--- src/rtl/spi_arbiter.sv ---
// Round-robin arbiter sharing one SPI master among four requesters; requester i talks to slave i.
// Grants latch the request word, start the transfer, and return the received word or a timeout.
module spi_arbiter #(
   parameter int bits_num = 8,
   parameter int TIMEOUT  = 255
) (
   input  logic                    clk,
   input  logic                    reset,
   input  logic [3:0]              req,
   input  logic [4*bits_num-1:0]   req_data,
   output logic [3:0]              gnt,
   output logic [3:0]              rsp_valid,
   output logic                    rsp_err,
   output logic [bits_num-1:0]     rsp_data,
   output logic                    busy,
   output logic                    spi_tx_start,
   output logic [1:0]              spi_sel,
   output logic [bits_num-1:0]     spi_data,
   input  logic                    spi_tx_end,
   input  logic [bits_num-1:0]     spi_rx_data
);

   localparam int CW = $clog2(TIMEOUT + 1);

   typedef enum logic [1:0] {IDLE, START, WAIT, DONE} state_t;

   state_t              state_q, state_d;
   logic [1:0]          last_q, last_d;
   logic [CW-1:0]       cnt_q, cnt_d;
   logic                tx_end_q, tx_end_d;
   logic [3:0]          gnt_q, gnt_d;
   logic [3:0]          rsp_valid_q, rsp_valid_d;
   logic                rsp_err_q, rsp_err_d;
   logic [bits_num-1:0] rsp_data_q, rsp_data_d;
   logic                busy_q, busy_d;
   logic                tx_start_q, tx_start_d;
   logic [1:0]          sel_q, sel_d;
   logic [bits_num-1:0] data_q, data_d;
   logic [1:0]          win;

   // Search last+1, last+2, ... ; k=4 wraps back onto last itself.
   always_comb begin
      logic [1:0] idx;
      logic       found;
      idx   = '0;
      found = 1'b0;
      win   = last_q;
      for (int k = 1; k <= 4; k++) begin
         idx = last_q + 2'(k);
         if (!found && req[idx]) begin
            win   = idx;
            found = 1'b1;
         end
      end
   end

   always_comb begin
      state_d     = state_q;
      last_d      = last_q;
      cnt_d       = cnt_q;
      tx_end_d    = spi_tx_end;
      gnt_d       = '0;
      rsp_valid_d = '0;
      rsp_err_d   = 1'b0;
      rsp_data_d  = rsp_data_q;
      tx_start_d  = 1'b0;
      sel_d       = sel_q;
      data_d      = data_q;
      case (state_q)
         IDLE: if (req != 4'b0000) begin
            data_d  = req_data[win*bits_num +: bits_num];
            sel_d   = win;
            last_d  = win;
            gnt_d   = 4'(1) << win;
            state_d = START;
         end
         START: begin
            tx_start_d = 1'b1;
            cnt_d      = '0;
            state_d    = WAIT;
         end
         WAIT: begin
            // A real completion wins over a timeout landing on the same cycle.
            if (spi_tx_end && !tx_end_q) begin
               rsp_data_d  = spi_rx_data;
               rsp_valid_d = 4'(1) << sel_q;
               state_d     = DONE;
            end else if (cnt_q == CW'(TIMEOUT)) begin
               rsp_valid_d = 4'(1) << sel_q;
               rsp_err_d   = 1'b1;
               state_d     = DONE;
            end else begin
               cnt_d = cnt_q + CW'(1);
            end
         end
         DONE: if (!spi_tx_end) state_d = IDLE;
         default: state_d = IDLE;
      endcase
      busy_d = (state_d != IDLE);
   end

   always_ff @(posedge clk or negedge reset) begin
      if (!reset) begin
         state_q     <= IDLE;
         last_q      <= 2'd3;
         cnt_q       <= '0;
         tx_end_q    <= 1'b0;
         gnt_q       <= '0;
         rsp_valid_q <= '0;
         rsp_err_q   <= 1'b0;
         rsp_data_q  <= '0;
         busy_q      <= 1'b0;
         tx_start_q  <= 1'b0;
         sel_q       <= '0;
         data_q      <= '0;
      end else begin
         state_q     <= state_d;
         last_q      <= last_d;
         cnt_q       <= cnt_d;
         tx_end_q    <= tx_end_d;
         gnt_q       <= gnt_d;
         rsp_valid_q <= rsp_valid_d;
         rsp_err_q   <= rsp_err_d;
         rsp_data_q  <= rsp_data_d;
         busy_q      <= busy_d;
         tx_start_q  <= tx_start_d;
         sel_q       <= sel_d;
         data_q      <= data_d;
      end
   end

   assign gnt          = gnt_q;
   assign rsp_valid    = rsp_valid_q;
   assign rsp_err      = rsp_err_q;
   assign rsp_data     = rsp_data_q;
   assign busy         = busy_q;
   assign spi_tx_start = tx_start_q;
   assign spi_sel      = sel_q;
   assign spi_data     = data_q;

endmodule

--- config.mk ---
export PLATFORM = ihp-sg13g2
export DESIGN_NAME = spi_arbiter
export DESIGN_NICKNAME = d
export VERILOG_FILES = /design/src/rtl/spi_arbiter.sv
export SDC_FILE = /design/constraint.sdc
export NUM_CORES = 1
export LEC_CHECK = 0
export ABC_AREA = 1
export BUFFER_PORTS_ARGS = -buffer_cell sg13g2_buf_2
export CAP_MARGIN = 20
export CORE_ASPECT_RATIO = 1.2
export CORE_UTILIZATION = 52
export CTS_BUF_LIST = sg13g2_buf_8 sg13g2_buf_16
export DETAILED_ROUTE_END_ITERATION = 8
export GPL_ROUTABILITY_DRIVEN = 0
export GPL_TIMING_DRIVEN = 0
export PLACE_DENSITY = 0.84
export SLEW_MARGIN = 20
export SYNTH_ARGS = -nofsm -noshare
export SYNTH_HDL_FRONTEND = slang
export SYNTH_SLANG_ARGS = --single-unit
--- constraint.sdc ---
create_clock -name clk -period 1.6 [get_ports clk]
set_input_delay 0.32 -clock clk [delete_from_list [all_inputs] [get_ports clk]]
set_output_delay 0.32 -clock clk [all_outputs]
set_load 0.01 [all_outputs]
[Word-level counts from Yosys, hierarchy flattened]
Cells that the tools add are included.
Operators by class
  order comparisons: 4
  multiplexer cells: 32
  reductions and logical operators: 15
  eq/ne operators: 6
  shifts and indexed selects: 3
  add/subtract/negate cells: 4
Operators by type and width (number)
  32-bit by 6-bit variable part select with 8-bit output: 1
  4-bit 2-to-1 mux: 5
  2-bit 2-to-1 mux: 8
  8-bit 2-to-1 mux: 2
  8-bit one-hot mux with 2 select lines: 1
  2-bit by 3-bit < comparator with 1-bit output, second input constant: 4
  1-bit 2-to-1 mux: 11
  8-bit by 1-bit adder with 8-bit output, second input constant: 1
  1-bit binary-select mux with 2-bit select: 4
  8-bit == test, second input constant: 1
  2-bit one-hot mux with 4 select lines: 1
  1-bit by 2-bit left shift with 4-bit output, first input constant: 2
  2-bit adder, second input constant: 2
  2-bit == test, second input constant: 2
  1-bit logical AND: 4
  1-bit logical NOT: 4
  2-bit != test, second input constant: 2
  2-bit AND reduction: 2
  2-bit nonzero test: 2
  4-bit nonzero test: 1
  3-bit AND reduction: 1
  2-bit by 1-bit adder with 2-bit output, second input constant: 1
  2-bit by 1-bit == test with 1-bit output, second input constant: 1
  2-bit logical NOT: 1
Storage, ports and cells
  register bits: 42
  output and inout port bits: 29
  input port bits: 47

[Depth between registers and ports, before layout]
Gate-level depths: netlist of the first run.
  depth in word-level cells: 16
  gate-level depth with buffers: 16
  mapped depth without buffers: 14

[Least setup slack after synthesis of the first run]
No wires, ideal clock.
  path kind: input -> register
  start point: input req[0]
  end point: register data_q[1], in the netlist spi_data[1]
  data arrival time: 1.296 ns
  slack: 0.185 ns
  buffers on the path: 0
  stages on the path: 12
  path through: inv_1 -> nor2_1 -> nor2_1 -> nor2_1 -> nor2_2 -> inv_2 -> a21oi_2 -> xnor2_1 -> nor2_2 -> a21oi_1 -> nor2b_1 -> nor2_1
On the way
  word-level cells in the longest chain between the ends: 13
RTL lines
  start: declaration: line 9  | input logic [3:0] req,
  1-bit binary-select mux with 2-bit select: line 50  | if (!found && req[idx]) begin
  1-bit 2-to-1 mux (implied by the code): line 50
  1-bit 2-to-1 mux: line 50
  1-bit logical NOT: line 50
  1-bit logical AND: line 50
  1-bit 2-to-1 mux: line 50
  1-bit logical NOT: line 50
  1-bit logical AND: line 50
  1-bit 2-to-1 mux: line 50
  1-bit logical NOT: line 50
  1-bit logical AND: line 50
  2-bit 2-to-1 mux: line 50
  32-bit by 6-bit variable part select with 8-bit output: line 71  | data_d = req_data[win*bits_num +: bits_num];
  end signal: assignment: line 128  | data_q <= data_d;
  end: declaration: line 38  | logic [bits_num-1:0] data_q, data_d;
Parallel ways exist; a longest one is shown, timed or not. The select of a mux whose other input is x is not followed.
A chain may end at the register's enable or synchronous reset.

[Worst setup path after layout of the first run]
  start point: register last_q[0]
  end point: register data_q[1], in the netlist spi_data[1]
On the way
  word-level cells in the longest chain between the ends: 14
RTL lines
  start: declaration: line 28  | logic [1:0] last_q, last_d;
  start signal: assignment: line 118  | last_q <= last_d;
  2-bit by 1-bit adder with 2-bit output: line 49  | idx = last_q + 2'(k);
  1-bit binary-select mux with 2-bit select: line 50
  1-bit 2-to-1 mux (implied by the code): line 50
  1-bit 2-to-1 mux: line 50
  1-bit logical NOT: line 50
  1-bit logical AND: line 50
  1-bit 2-to-1 mux: line 50
  1-bit logical NOT: line 50
  1-bit logical AND: line 50
  1-bit 2-to-1 mux: line 50
  1-bit logical NOT: line 50
  1-bit logical AND: line 50
  2-bit 2-to-1 mux *: line 50
  32-bit by 6-bit variable part select with 8-bit output *: line 71
Mark *: on every way between the ends. The rest lies on a longest branch, timed or not. The select of a mux whose other input is x is not followed.

==> flow_summary.rst, run 1 <==
.. list-table::
   :header-rows: 1

   * - Metric
     - Value
   * - DRT iter0 DRCs
     - 113
   * - Wire length on Metal2
     - 4450 microns
   * - Library cell with the largest summed area after synthesis
     - dfrbpq_1
   * - Post-detailed-placement cell area
     - 4650 sq um
   * - Average wire per standard cell
     - 23.3 microns
   * - H-tree depth reported by CTS
     - 3
   * - Hold slack
     - 0.259 ns
   * - DIE AREA
     - 14700 sq um
   * - Max-cap viol count
     - 0
   * - Final period demand of the worst path
     - 1.56 ns
   * - Number of iterations in the first detailed-routing pass
     - 4
   * - Share of synthesized cell area in and, or, nand and nor gates
     - 0.306
   * - Global-route wire length before repair
     - 12800 microns
   * - Top achievable clock speed
     - 642 MHz
   * - Syn. warnings
     - 1
   * - Number of buffers inserted for hold repair after clock tree synthesis
     - 0
   * - Die Y-Extent
     - 130 microns
   * - Mean cell area of the mapped netlist
     - 15.6 sq um
   * - CTS max path bufs
     - 2
   * - Root Buffer Master
     - buf_8
   * - Overflow left after global routing
     - 0
   * - Netlist Area Pre-Place
     - 3870 sq um
   * - ANT nets after route
     - 0
   * - Antenna violations before repair
     - 0
   * - DP HPWL
     - 6600 microns
   * - Fraction of the yosys area taken by sequential cells
     - 0.531
   * - Metal3 wire length
     - 3770 microns
   * - Metal4 WL post-DR
     - 287 microns
   * - Gate count after technology mapping
     - 248
   * - Nature of the critical path startpoint
     - flip-flop
   * - CTS clk-pin slew, worst paths
     - 0.03 ns
   * - I/O pin count
     - 76
   * - Vias in the first global route
     - 1990
   * - Total routing usage reported by global routing
     - 0.0807
   * - Worst-case register-to-register setup slack
     - 0.04 ns
   * - Largest family of logic cells by synthesized area
     - simple AND/OR/NAND/NOR gates
   * - Final worst-path setup slack
     - 0.0426 ns
   * - Pins over their fanout limit
     - 0
   * - Clock tree from TritonCTS
     - built
   * - Clock latency reported for the late side of the worst-skew pair
     - 0.17 ns
   * - Residual DRC
     - 0
   * - Antenna Cells
     - 0
   * - Complex-gate fraction of the synthesized area
     - 0.0506
   * - Slew Limit Headroom
     - 0.908
   * - Largest net degree at the start of global routing
     - 9
   * - Buffers on Ports
     - 75
   * - Critical path endpoint category
     - flip-flop
   * - HP Class
     - in -> reg
   * - Row cnt
     - 24
   * - Classification of the worst setup path
     - reg -> reg
   * - Number of buffers added by the clock tree synthesis step
     - 9
   * - Chip Width
     - 114 microns
   * - Post-Place Setup Slack
     - -0.271 ns
   * - Largest cells by area after synthesis
     - dfrbpq_1 (53%), nor2_1 (7.5%), nand3_1 (7.0%)
   * - Final net count
     - 408
   * - Maximum fanout along the worst path
     - 8
   * - Well tap count
     - 0
   * - Initial Util
     - 0.546
   * - Post-synth top area share
     - 0.531
   * - Xor-xnor portion of the synthesized cell area
     - 0.0150
   * - Final number of hold-violating endpoints
     - 0
   * - Vias after detailed routing
     - 2046
   * - Area grow syn2layout
     - 34.8%
   * - Fin crit share
     - 0.973
   * - Transition time at the pin with the least slew margin
     - 0.230 ns
   * - Fraction of layout cells with a size suffix above 1
     - 0.337
   * - CTS sink count
     - 42
   * - Unrepaired setup endpoints after global routing
     - yes
   * - Data arrival time of the worst path
     - 1.61 ns
   * - Clock Skew
     - 0.00398 ns
   * - Final routed wirelength across all metal layers
     - 8500 microns
   * - Result of the run
     - complete, no violations
   * - Mux share of post-synthesis cell area
     - 0.0375
   * - Post-synthesis net count
     - 295
   * - DR vias/cell
     - 5.61
   * - Final standard cell area without fillers
     - 5220 sq um
   * - Core Region
     - 7100 sq um
   * - Post-synthesis register bit count
     - 42
   * - Final count of pins violating max slew
     - 0
   * - Number of distinct library cell variants in the gate-level netlist after synthesis
     - 24
   * - Endpoints failing setup
     - 0
   * - Data required time of the worst path
     - 1.65 ns
==> repair_timing <==
action | 4_1_cts | 5_1_grt
gates resized for setup | 9 | 31
setup buffers | 4 | 10
setup endpoints to repair | 16 | 19
pin swaps | 2 | 13
==> state kept, by name, indices dropped and copies added (netlist names) <==
| name | cells |
|---|---|
| tx_end_q | 1 |
| rsp_data | 8 |
| last_q | 2 |
| spi_sel | 2 |
| state_q | 2 |
| cnt_q | 8 |
| rsp_valid | 4 |
| spi_data | 8 |
| spi_tx_start | 1 |
| rsp_err | 1 |
| gnt | 4 |
| busy | 1 |
==> worst max-delay path: stages, from the launching register on <==
cell and delay [ns]:
dfrbpq_1 0.19, buf_8 0.08, buf_16 0.07, xnor2_1 0.10, nor2_1 0.08, nor2_2 0.13
nand3_1 0.12, nand3_1 0.08, nand2_2 0.11, buf_1 0.11, nor2_2 0.13, a21oi_1 0.10
nor2b_2 0.10, nor2_1 0.05
==> cells in the final DEF (no fill, tap or decap) <==
master     n
buf_16     2
dfrbpq_1  42
nor3_1     9
inv_2      2
inv_1     28
nor2_1    34
nand2_1   21
xor2_1     1
or3_1      3
nor2b_1   11
o21ai_1    7
nor3_2     4
nand2_2   10
nor2b_2    2
buf_8     15
xnor2_1    3
nand3_1   30
inv_4      1
mux2_1     8
buf_2     77
buf_1     23
nand2b_1   8
a21oi_2    1
nand4_1    1
a21oi_1   13
buf_4      1
nor2_2     8
==> metal layers <==
| metal | track usage | part of all wire | vias to the layer above |
|---|---|---|---|
| Metal1 | - | - | 1069 |
| Metal2 | 0.208 | 0.52 | 922 |
| Metal3 | 0.125 | 0.44 | 55 |
| Metal4 | 0 | 0.034 | 0 |
| Metal5 | 0 | 0 | - |
==> area by class of cell <==
type                            count  area [sq um]
Clock inverter                      6          32.7
Clock buffer                        9           212
Buffer                              7           118
Inverter                           25           145
Multi-Input combinational cell    174          1660
Timing Repair Buffer              102           994
Fill cell                         319          1880
Sequential cell                    42          2060
==> synthesized netlist by cell type <==
master / number
inv_4: 1
a21oi_2: 1
xor2_1: 1
inv_2: 1
nand2b_1: 8
mux2_1: 8
nor3_2: 2
buf_2: 2
or3_1: 3
nand2_2: 1
nor2_1: 40
o21ai_1: 7
nand3_1: 30
a21oi_1: 13
dfrbpq_1: 42
nor3_1: 11
buf_1: 3
nand2_1: 30
xnor2_1: 3
nand4_1: 1
nor2_2: 2
inv_1: 23
buf_8: 2
nor2b_1: 13
==> metrics by stage <==
step / util / std cells / TNS [ns]
finish: 0.735 / 365 / 0
detailed placement: 0.656 / 337 / -2.82
CTS: 0.699 / 356 / -0.0414
global placement: 0.641 / 323 / -0.797
floorplan: - / 248 / 0
global route: 0.735 / 365 / -0.463
==> path summary, 6_finish.rpt <==
check	start	end	cells past startpoint
worst max-delay path	last_q[0]$_DFFE_PN1P_	spi_data[1]$_DFFE_PN0P_	13
worst min-delay path	spi_tx_end	tx_end_q$_DFF_PN0_	1
worst max register to register	last_q[0]$_DFFE_PN1P_	spi_data[1]$_DFFE_PN0P_	13
worst min register to register	spi_sel[0]$_DFFE_PN0P_	rsp_valid[0]$_DFF_PN0_	1
max in group asynchronous	reset	tx_end_q$_DFF_PN0_	3
min in group asynchronous	reset	spi_sel[1]$_DFFE_PN0P_	2
==> kinds of logic after synthesis <==
family          count (synthesis)
buf+inv                        32
xor+xnor                        4
compound gates                 21
flops                          42
simple gates                  141
mux                             8
Power of run 1 is left out: the tool's default activity adds up to more than one toggle a clock period on the data nets, which glitch-free logic cannot reach.
==> inputs of run 2 (changes only) <==
--- a/config.mk
+++ b/config.mk
@@ -19,3 +19,4 @@
 export SYNTH_ARGS = -nofsm -noshare
 export SYNTH_HDL_FRONTEND = slang
 export SYNTH_SLANG_ARGS = --single-unit
+export TNS_END_PERCENT = 1
==> constraint.sdc (replaced) <==
create_clock -name clk -period 1.6 [get_ports clk]
set_input_delay 0.16 -clock clk [delete_from_list [all_inputs] [get_ports clk]]
set_output_delay 0.16 -clock clk [all_outputs]
set_load 0.01 [all_outputs]
==> run 2 against run 1 <==
Global-route usage unchanged; flip-flop and latch count is the same; routed wire length decreased by 1.3%; highest routed layer unchanged.
==> flow_summary.rst, run 2 (synthesized netlist as in run 1, its figures left out) <==
.. list-table::
   :header-rows: 1

   * - Metric
     - Value
   * - Clock tree from TritonCTS
     - built
   * - Row cnt
     - 24
   * - Average wire per standard cell
     - 23.2 microns
   * - Fin crit share
     - 0.968
   * - Final net count
     - 404
   * - DRT iter0 DRCs
     - 71
   * - Global-route wire length before repair
     - 12800 microns
   * - Final count of pins violating max slew
     - 0
   * - Well tap count
     - 0
   * - Length in cells of the worst reg-to-reg path
     - 13
   * - Nature of the critical path startpoint
     - flip-flop
   * - Max-cap viol count
     - 0
   * - Data arrival time of the worst path
     - 1.60 ns
   * - Slowest cell delay on critical path
     - 0.19 ns
   * - DIE AREA
     - 14700 sq um
   * - Total routing usage reported by global routing
     - 0.0807
   * - H-tree depth reported by CTS
     - 3
   * - Antenna violations before repair
     - 0
   * - DR vias/cell
     - 5.59
   * - HP Class
     - in -> reg
   * - Top achievable clock speed
     - 645 MHz
   * - I/O pin count
     - 76
   * - Slew Limit Headroom
     - 0.908
   * - Antenna Cells
     - 0
   * - Number of iterations in the first detailed-routing pass
     - 4
   * - Core Region
     - 7100 sq um
   * - Residual DRC
     - 0
   * - Number of buffers added by the clock tree synthesis step
     - 9
   * - Metal4 WL post-DR
     - 353 microns
   * - Final period demand of the worst path
     - 1.55 ns
   * - Data required time of the worst path
     - 1.65 ns
   * - Chip Width
     - 114 microns
   * - Root Buffer Master
     - buf_8
   * - Buffers on Ports
     - 75
   * - Number of buffers inserted for hold repair after clock tree synthesis
     - 0
   * - Final number of hold-violating endpoints
     - 0
   * - Cell-by-cell listing of the critical path
     - buf_8 > buf_16 > xnor2_1 > nor2_1 > nor2_2 > nand3_1 > nand3_1 > nand2_2 > buf_1 > nor2_2 > a21oi_1 > nor2b_2 > nor2_1
   * - Overflow left after global routing
     - 0
   * - Highest-count cells in the layout ignoring fill and taps
     - buf_2 (77), dfrbpq_1 (42), nor2_1 (34)
   * - Area grow syn2layout
     - 33.4%
   * - Metal3 wire length
     - 3760 microns
   * - Final core occ
     - 0.728
   * - Transition time at the pin with the least slew margin
     - 0.230 ns
   * - Maximum fanout along the worst path
     - 8
   * - Classification of the worst setup path
     - reg -> reg
   * - CTS max path bufs
     - 2
   * - Critical path endpoint category
     - flip-flop
   * - Library cell contributing the largest single delay on the critical path
     - dfrbpq_1
   * - Clock latency reported for the late side of the worst-skew pair
     - 0.17 ns
   * - Largest net degree at the start of global routing
     - 9
   * - Pins over their fanout limit
     - 0
   * - Unrepaired setup endpoints after global routing
     - yes
   * - Final routed wirelength across all metal layers
     - 8390 microns
   * - Post-route non-filler standard cell count
     - 361
   * - Clock Skew
     - 0.00418 ns
   * - Die Y-Extent
     - 130 microns
   * - DP HPWL
     - 6600 microns
   * - Number of cells on the worst hold path
     - 1
   * - CTS sink count
     - 42
   * - ANT nets after route
     - 0
   * - Placed instance count
     - 337
   * - Vias in the first global route
     - 1990
   * - Wire length on Metal2
     - 4280 microns
   * - Most frequent standard cell in the layout excluding fill and tap cells
     - buf_2
   * - Vias after detailed routing
     - 2017
   * - CTS clk-pin slew, worst paths
     - 0.03 ns
   * - Initial Util
     - 0.546
   * - Result of the run
     - complete, no violations
   * - Endpoints failing setup
     - 0
   * - Fraction of layout cells with a size suffix above 1
     - 0.324
## run 2: changes by cell type in the layout (fill, tap and decap cells not counted)
| cell | change |
|---|---|
| nand2_1 | +5 |
| nand2_2 | -5 |
| buf_1 | -4 |
| nor3_1 | +1 |
| nor3_2 | -1 |
## run 2: layout make-up
class                   count  area [sq um]
multi-input cells         174          1630
clock inverters             6          32.7
clock buffers               9           212
plain buffers               7           118
inverters                  25           145
repair buffers             98           965
flip-flops and latches     42          2060
fillers                   321          1930
## run 2: critical path, delay by kind of cell (launching register included)
family,cells,cell delay (ns)
AOI/OAI and AO/OA,1,0.09
xor gates and xnor gates,1,0.09
buffers and inverters,3,0.26
DFF,1,0.19
and+or+nand+nor,8,0.79
## run 2: final timing paths
check | end | slack (ns) | from
min in group asynchronous | spi_sel[1]$_DFFE_PN0P_ | 0.31 | reset
min | tx_end_q$_DFF_PN0_ | 0.1 | spi_tx_end
max | spi_data[1]$_DFFE_PN0P_ | 0.05 | last_q[0]$_DFFE_PN1P_
max reg2reg | spi_data[1]$_DFFE_PN0P_ | 0.05 | last_q[0]$_DFFE_PN1P_
max in group asynchronous | tx_end_q$_DFF_PN0_ | 0.95 | reset
min reg2reg | rsp_valid[0]$_DFF_PN0_ | 0.28 | spi_sel[0]$_DFFE_PN0P_
## run 2: what timing repair did
action	CTS	global route
endpoints found under the hold margin	0	0
endpoints found under the setup margin	16	19
setup buffers	4	6
resized for setup	9	25
pin swaps	2	10
## run 2: layer usage
| metal | share of wire | GRT usage | vias to the layer above |
|---|---|---|---|
| Metal1 | - | - | 1059 |
| Metal2 | 0.51 | 0.208 | 897 |
| Metal3 | 0.45 | 0.125 | 61 |
| Metal4 | 0.042 | 0 | 0 |
| Metal5 | 0 | 0 | - |
## run 2: metrics by stage
| step | cell area [sq um] | TNS [ns] | hold slack, ns | setup slack, ns |
|---|---|---|---|---|
| final | 5170 | 0 | 0.0986 | 0.0506 |
| after global routing | 5170 | -0.397 | 0.0930 | -0.0615 |
| after CTS | 4960 | -0.0414 | 0.0920 | -0.0274 |
| after detailed placement | 4650 | -2.82 | 0.272 | -0.271 |
| after global placement | 4550 | -0.0657 | 0.273 | -0.0339 |
| after floorplan | 3870 | 0 | 0.192 | 0.257 |
Power of run 2 is left out for the same reason.
==> inputs of run 3 (changes only) <==
--- a/config.mk
+++ b/config.mk
@@ -9,12 +9,12 @@
 export BUFFER_PORTS_ARGS = -buffer_cell sg13g2_buf_2
 export CAP_MARGIN = 20
 export CORE_ASPECT_RATIO = 1.2
-export CORE_UTILIZATION = 52
+export CORE_UTILIZATION = 32
 export CTS_BUF_LIST = sg13g2_buf_8 sg13g2_buf_16
 export DETAILED_ROUTE_END_ITERATION = 8
 export GPL_ROUTABILITY_DRIVEN = 0
 export GPL_TIMING_DRIVEN = 0
-export PLACE_DENSITY = 0.84
+export PLACE_DENSITY = 0.56
 export SLEW_MARGIN = 20
 export SYNTH_ARGS = -nofsm -noshare
 export SYNTH_HDL_FRONTEND = slang
==> run 3 against run 2 <==
Global-route usage shrank 2.3 points; register-to-register slack gained 0.05 ns; critical endpoint is now spi_data[4]$_DFFE_PN0P_; maximum frequency grew 3.1%; utilization shrank 29 points; first-iteration DRC count grew 32%; flip-flop and latch count is the same; critical path depth shrank 1; clock-buffer cell count is the same.
==> flow_summary.rst, run 3 (synthesized netlist as in run 1, its figures left out) <==
.. list-table::
   :header-rows: 1

   * - Metric
     - Value
   * - Final routed wirelength across all metal layers
     - 8690 microns
   * - Final count of pins violating max slew
     - 0
   * - Buffers on Ports
     - 75
   * - Initial Util
     - 0.331
   * - Highest-count cells in the layout ignoring fill and taps
     - buf_2 (78), dfrbpq_1 (41), nor2_1 (34)
   * - Clock Skew
     - 0.00255 ns
   * - Library cell contributing the largest single delay on the critical path
     - dfrbpq_1
   * - Worst-case hold path end point
     - tx_end_q$_DFF_PN0_
   * - Top achievable clock speed
     - 665 MHz
   * - Core Region
     - 11700 sq um
   * - Number of iterations in the first detailed-routing pass
     - 4
   * - Cell-by-cell listing of the critical path
     - xor2_1 > nor2_2 > nor2_2 > nand3_1 > nand3_1 > nand2_2 > buf_8 > buf_16 > nand3_1 > nand2_1 > nor3_1 > nor2b_1
   * - Largest net degree at the start of global routing
     - 9
   * - Row cnt
     - 31
   * - DP HPWL
     - 7010 microns
   * - Fraction of layout cells with a size suffix above 1
     - 0.336
   * - Slowest cell delay on critical path
     - 0.25 ns
   * - Fin crit share
     - 0.940
   * - H-tree depth reported by CTS
     - 3
   * - Final net count
     - 403
   * - Critical R2R Launch
     - last_q[1]$_DFFE_PN1P_
   * - Area grow syn2layout
     - 33.6%
   * - Antenna violations before repair
     - 0
   * - Clock latency reported for the late side of the worst-skew pair
     - 0.17 ns
   * - Pins over their fanout limit
     - 0
   * - Residual DRC
     - 0
   * - Worst path buffer plus inverter count
     - 2
   * - Clock tree from TritonCTS
     - built
   * - Maximum fanout along the worst path
     - 8
   * - Transition time at the pin with the least slew margin
     - 0.240 ns
   * - Top cell by count, worst path
     - nand3_1
   * - Worst r2r dst
     - spi_data[4]$_DFFE_PN0P_
   * - Critical path depth
     - 12
   * - Final period demand of the worst path
     - 1.50 ns
   * - Endpoints failing setup
     - 0
   * - Nature of the critical path startpoint
     - flip-flop
   * - Number of buffers added by the clock tree synthesis step
     - 9
   * - Number of buffers inserted for hold repair after clock tree synthesis
     - 0
   * - Result of the run
     - complete, no violations
   * - Number of fill cells in the layout
     - 755
   * - Length in cells of the worst reg-to-reg path
     - 12
   * - Slew Limit Headroom
     - 0.904
   * - Critical path endpoint category
     - flip-flop
   * - CTS clk-pin slew, worst paths
     - 0.03 ns
   * - Number of cells on the worst hold path
     - 1
   * - Total routing usage reported by global routing
     - 0.0574
   * - DIE AREA
     - 21100 sq um
   * - Classification of the worst setup path
     - reg -> reg
   * - Die Y-Extent
     - 155 microns
   * - ANT nets after route
     - 0
   * - Max-cap viol count
     - 0
   * - Root Buffer Master
     - buf_8
   * - Data arrival time of the worst path
     - 1.56 ns
   * - CTS max path bufs
     - 2
   * - Global-route wire length before repair
     - 13200 microns
   * - Vias in the first global route
     - 2014
   * - Chip Width
     - 135 microns
   * - Vias after detailed routing
     - 1931
   * - Final-layout setup total negative slack
     - 0 ns
   * - Kind of cell adding the most delay to the critical path
     - simple AND/OR/NAND/NOR gates
   * - Average wire per standard cell
     - 24.1 microns
   * - DRT iter0 DRCs
     - 94
   * - Overflow left after global routing
     - 0
   * - Most frequent standard cell in the layout excluding fill and tap cells
     - buf_2
   * - CTS sink count
     - 42
   * - I/O pin count
     - 76
   * - Data required time of the worst path
     - 1.66 ns
   * - DR vias/cell
     - 5.36
   * - Final number of hold-violating endpoints
     - 0
   * - Worst-case register-to-register setup slack
     - 0.1 ns
   * - Antenna Cells
     - 0
   * - Well tap count
     - 0
   * - Worst Hold Launch
     - spi_tx_end
   * - HP Class
     - in -> reg
   * - Unrepaired setup endpoints after global routing
     - yes
-- run 3: changes by cell type in the layout (fill, tap and decap cells not counted), sizes merged --
cell,before,now
buf,114,113
-- run 3: per-stage QoR --
step / std cells / instance area (sq um) / hold slack [ns] / setup slack [ns] / util
2_1_floorplan: 248 / 3870 / 0.192 / 0.257 / -
3_3_place_gp: 323 / 4550 / 0.272 / -0.0957 / 0.389
3_5_place_dp: 337 / 4650 / 0.276 / -0.290 / 0.398
4_1_cts: 355 / 4960 / 0.0988 / -0.0281 / 0.424
5_1_grt: 360 / 5170 / 0.0932 / -0.0372 / 0.442
6_report: 360 / 5170 / 0.101 / 0.0966 / 0.442
-- run 3: per-layer routing --
layer	vias to the layer above	routed length, microns	global-route usage
Metal5	-	0	0
Metal4	0	17	0
Metal3	8	3770	0.0870
Metal2	859	4900	0.149
Metal1	1064	-	-
-- run 3: cell type report --
| class | instances | area, sq um | share of cell area |
|---|---|---|---|
| Sequential cell | 42 | 2060 | 0.398 |
| Timing Repair Buffer | 98 | 991 | 0.191 |
| Buffer | 6 | 94.3 | 0.0182 |
| Multi-Input combinational cell | 174 | 1640 | 0.317 |
| Inverter | 25 | 147 | 0.0284 |
| Clock buffer | 9 | 212 | 0.0410 |
| Clock inverter | 6 | 32.7 | 0.00631 |
-- run 3: worst max-delay path by stage --
stage,start,endpoint
CTS,last_q[0]$_DFFE_PN1P_,spi_data[2]$_DFFE_PN0P_
global route,last_q[1]$_DFFE_PN1P_,spi_data[6]$_DFFE_PN0P_
global placement,last_q[1]$_DFFE_PN1P_,spi_data[6]$_DFFE_PN0P_
detailed placement,last_q[0]$_DFFE_PN1P_,spi_data[2]$_DFFE_PN0P_
floorplan,last_q[0]$_DFFE_PN1P_,spi_data[1]$_DFFE_PN0P_
finish,last_q[1]$_DFFE_PN1P_,spi_data[4]$_DFFE_PN0P_
-- run 3: repair_timing --
action / CTS / global route
gates cloned: 0 / 0
setup endpoints to repair: 16 / 23
pin swaps: 3 / 16
resized for setup: 12 / 27
setup buffers: 3 / 6
Power of run 3 is left out for the same reason.
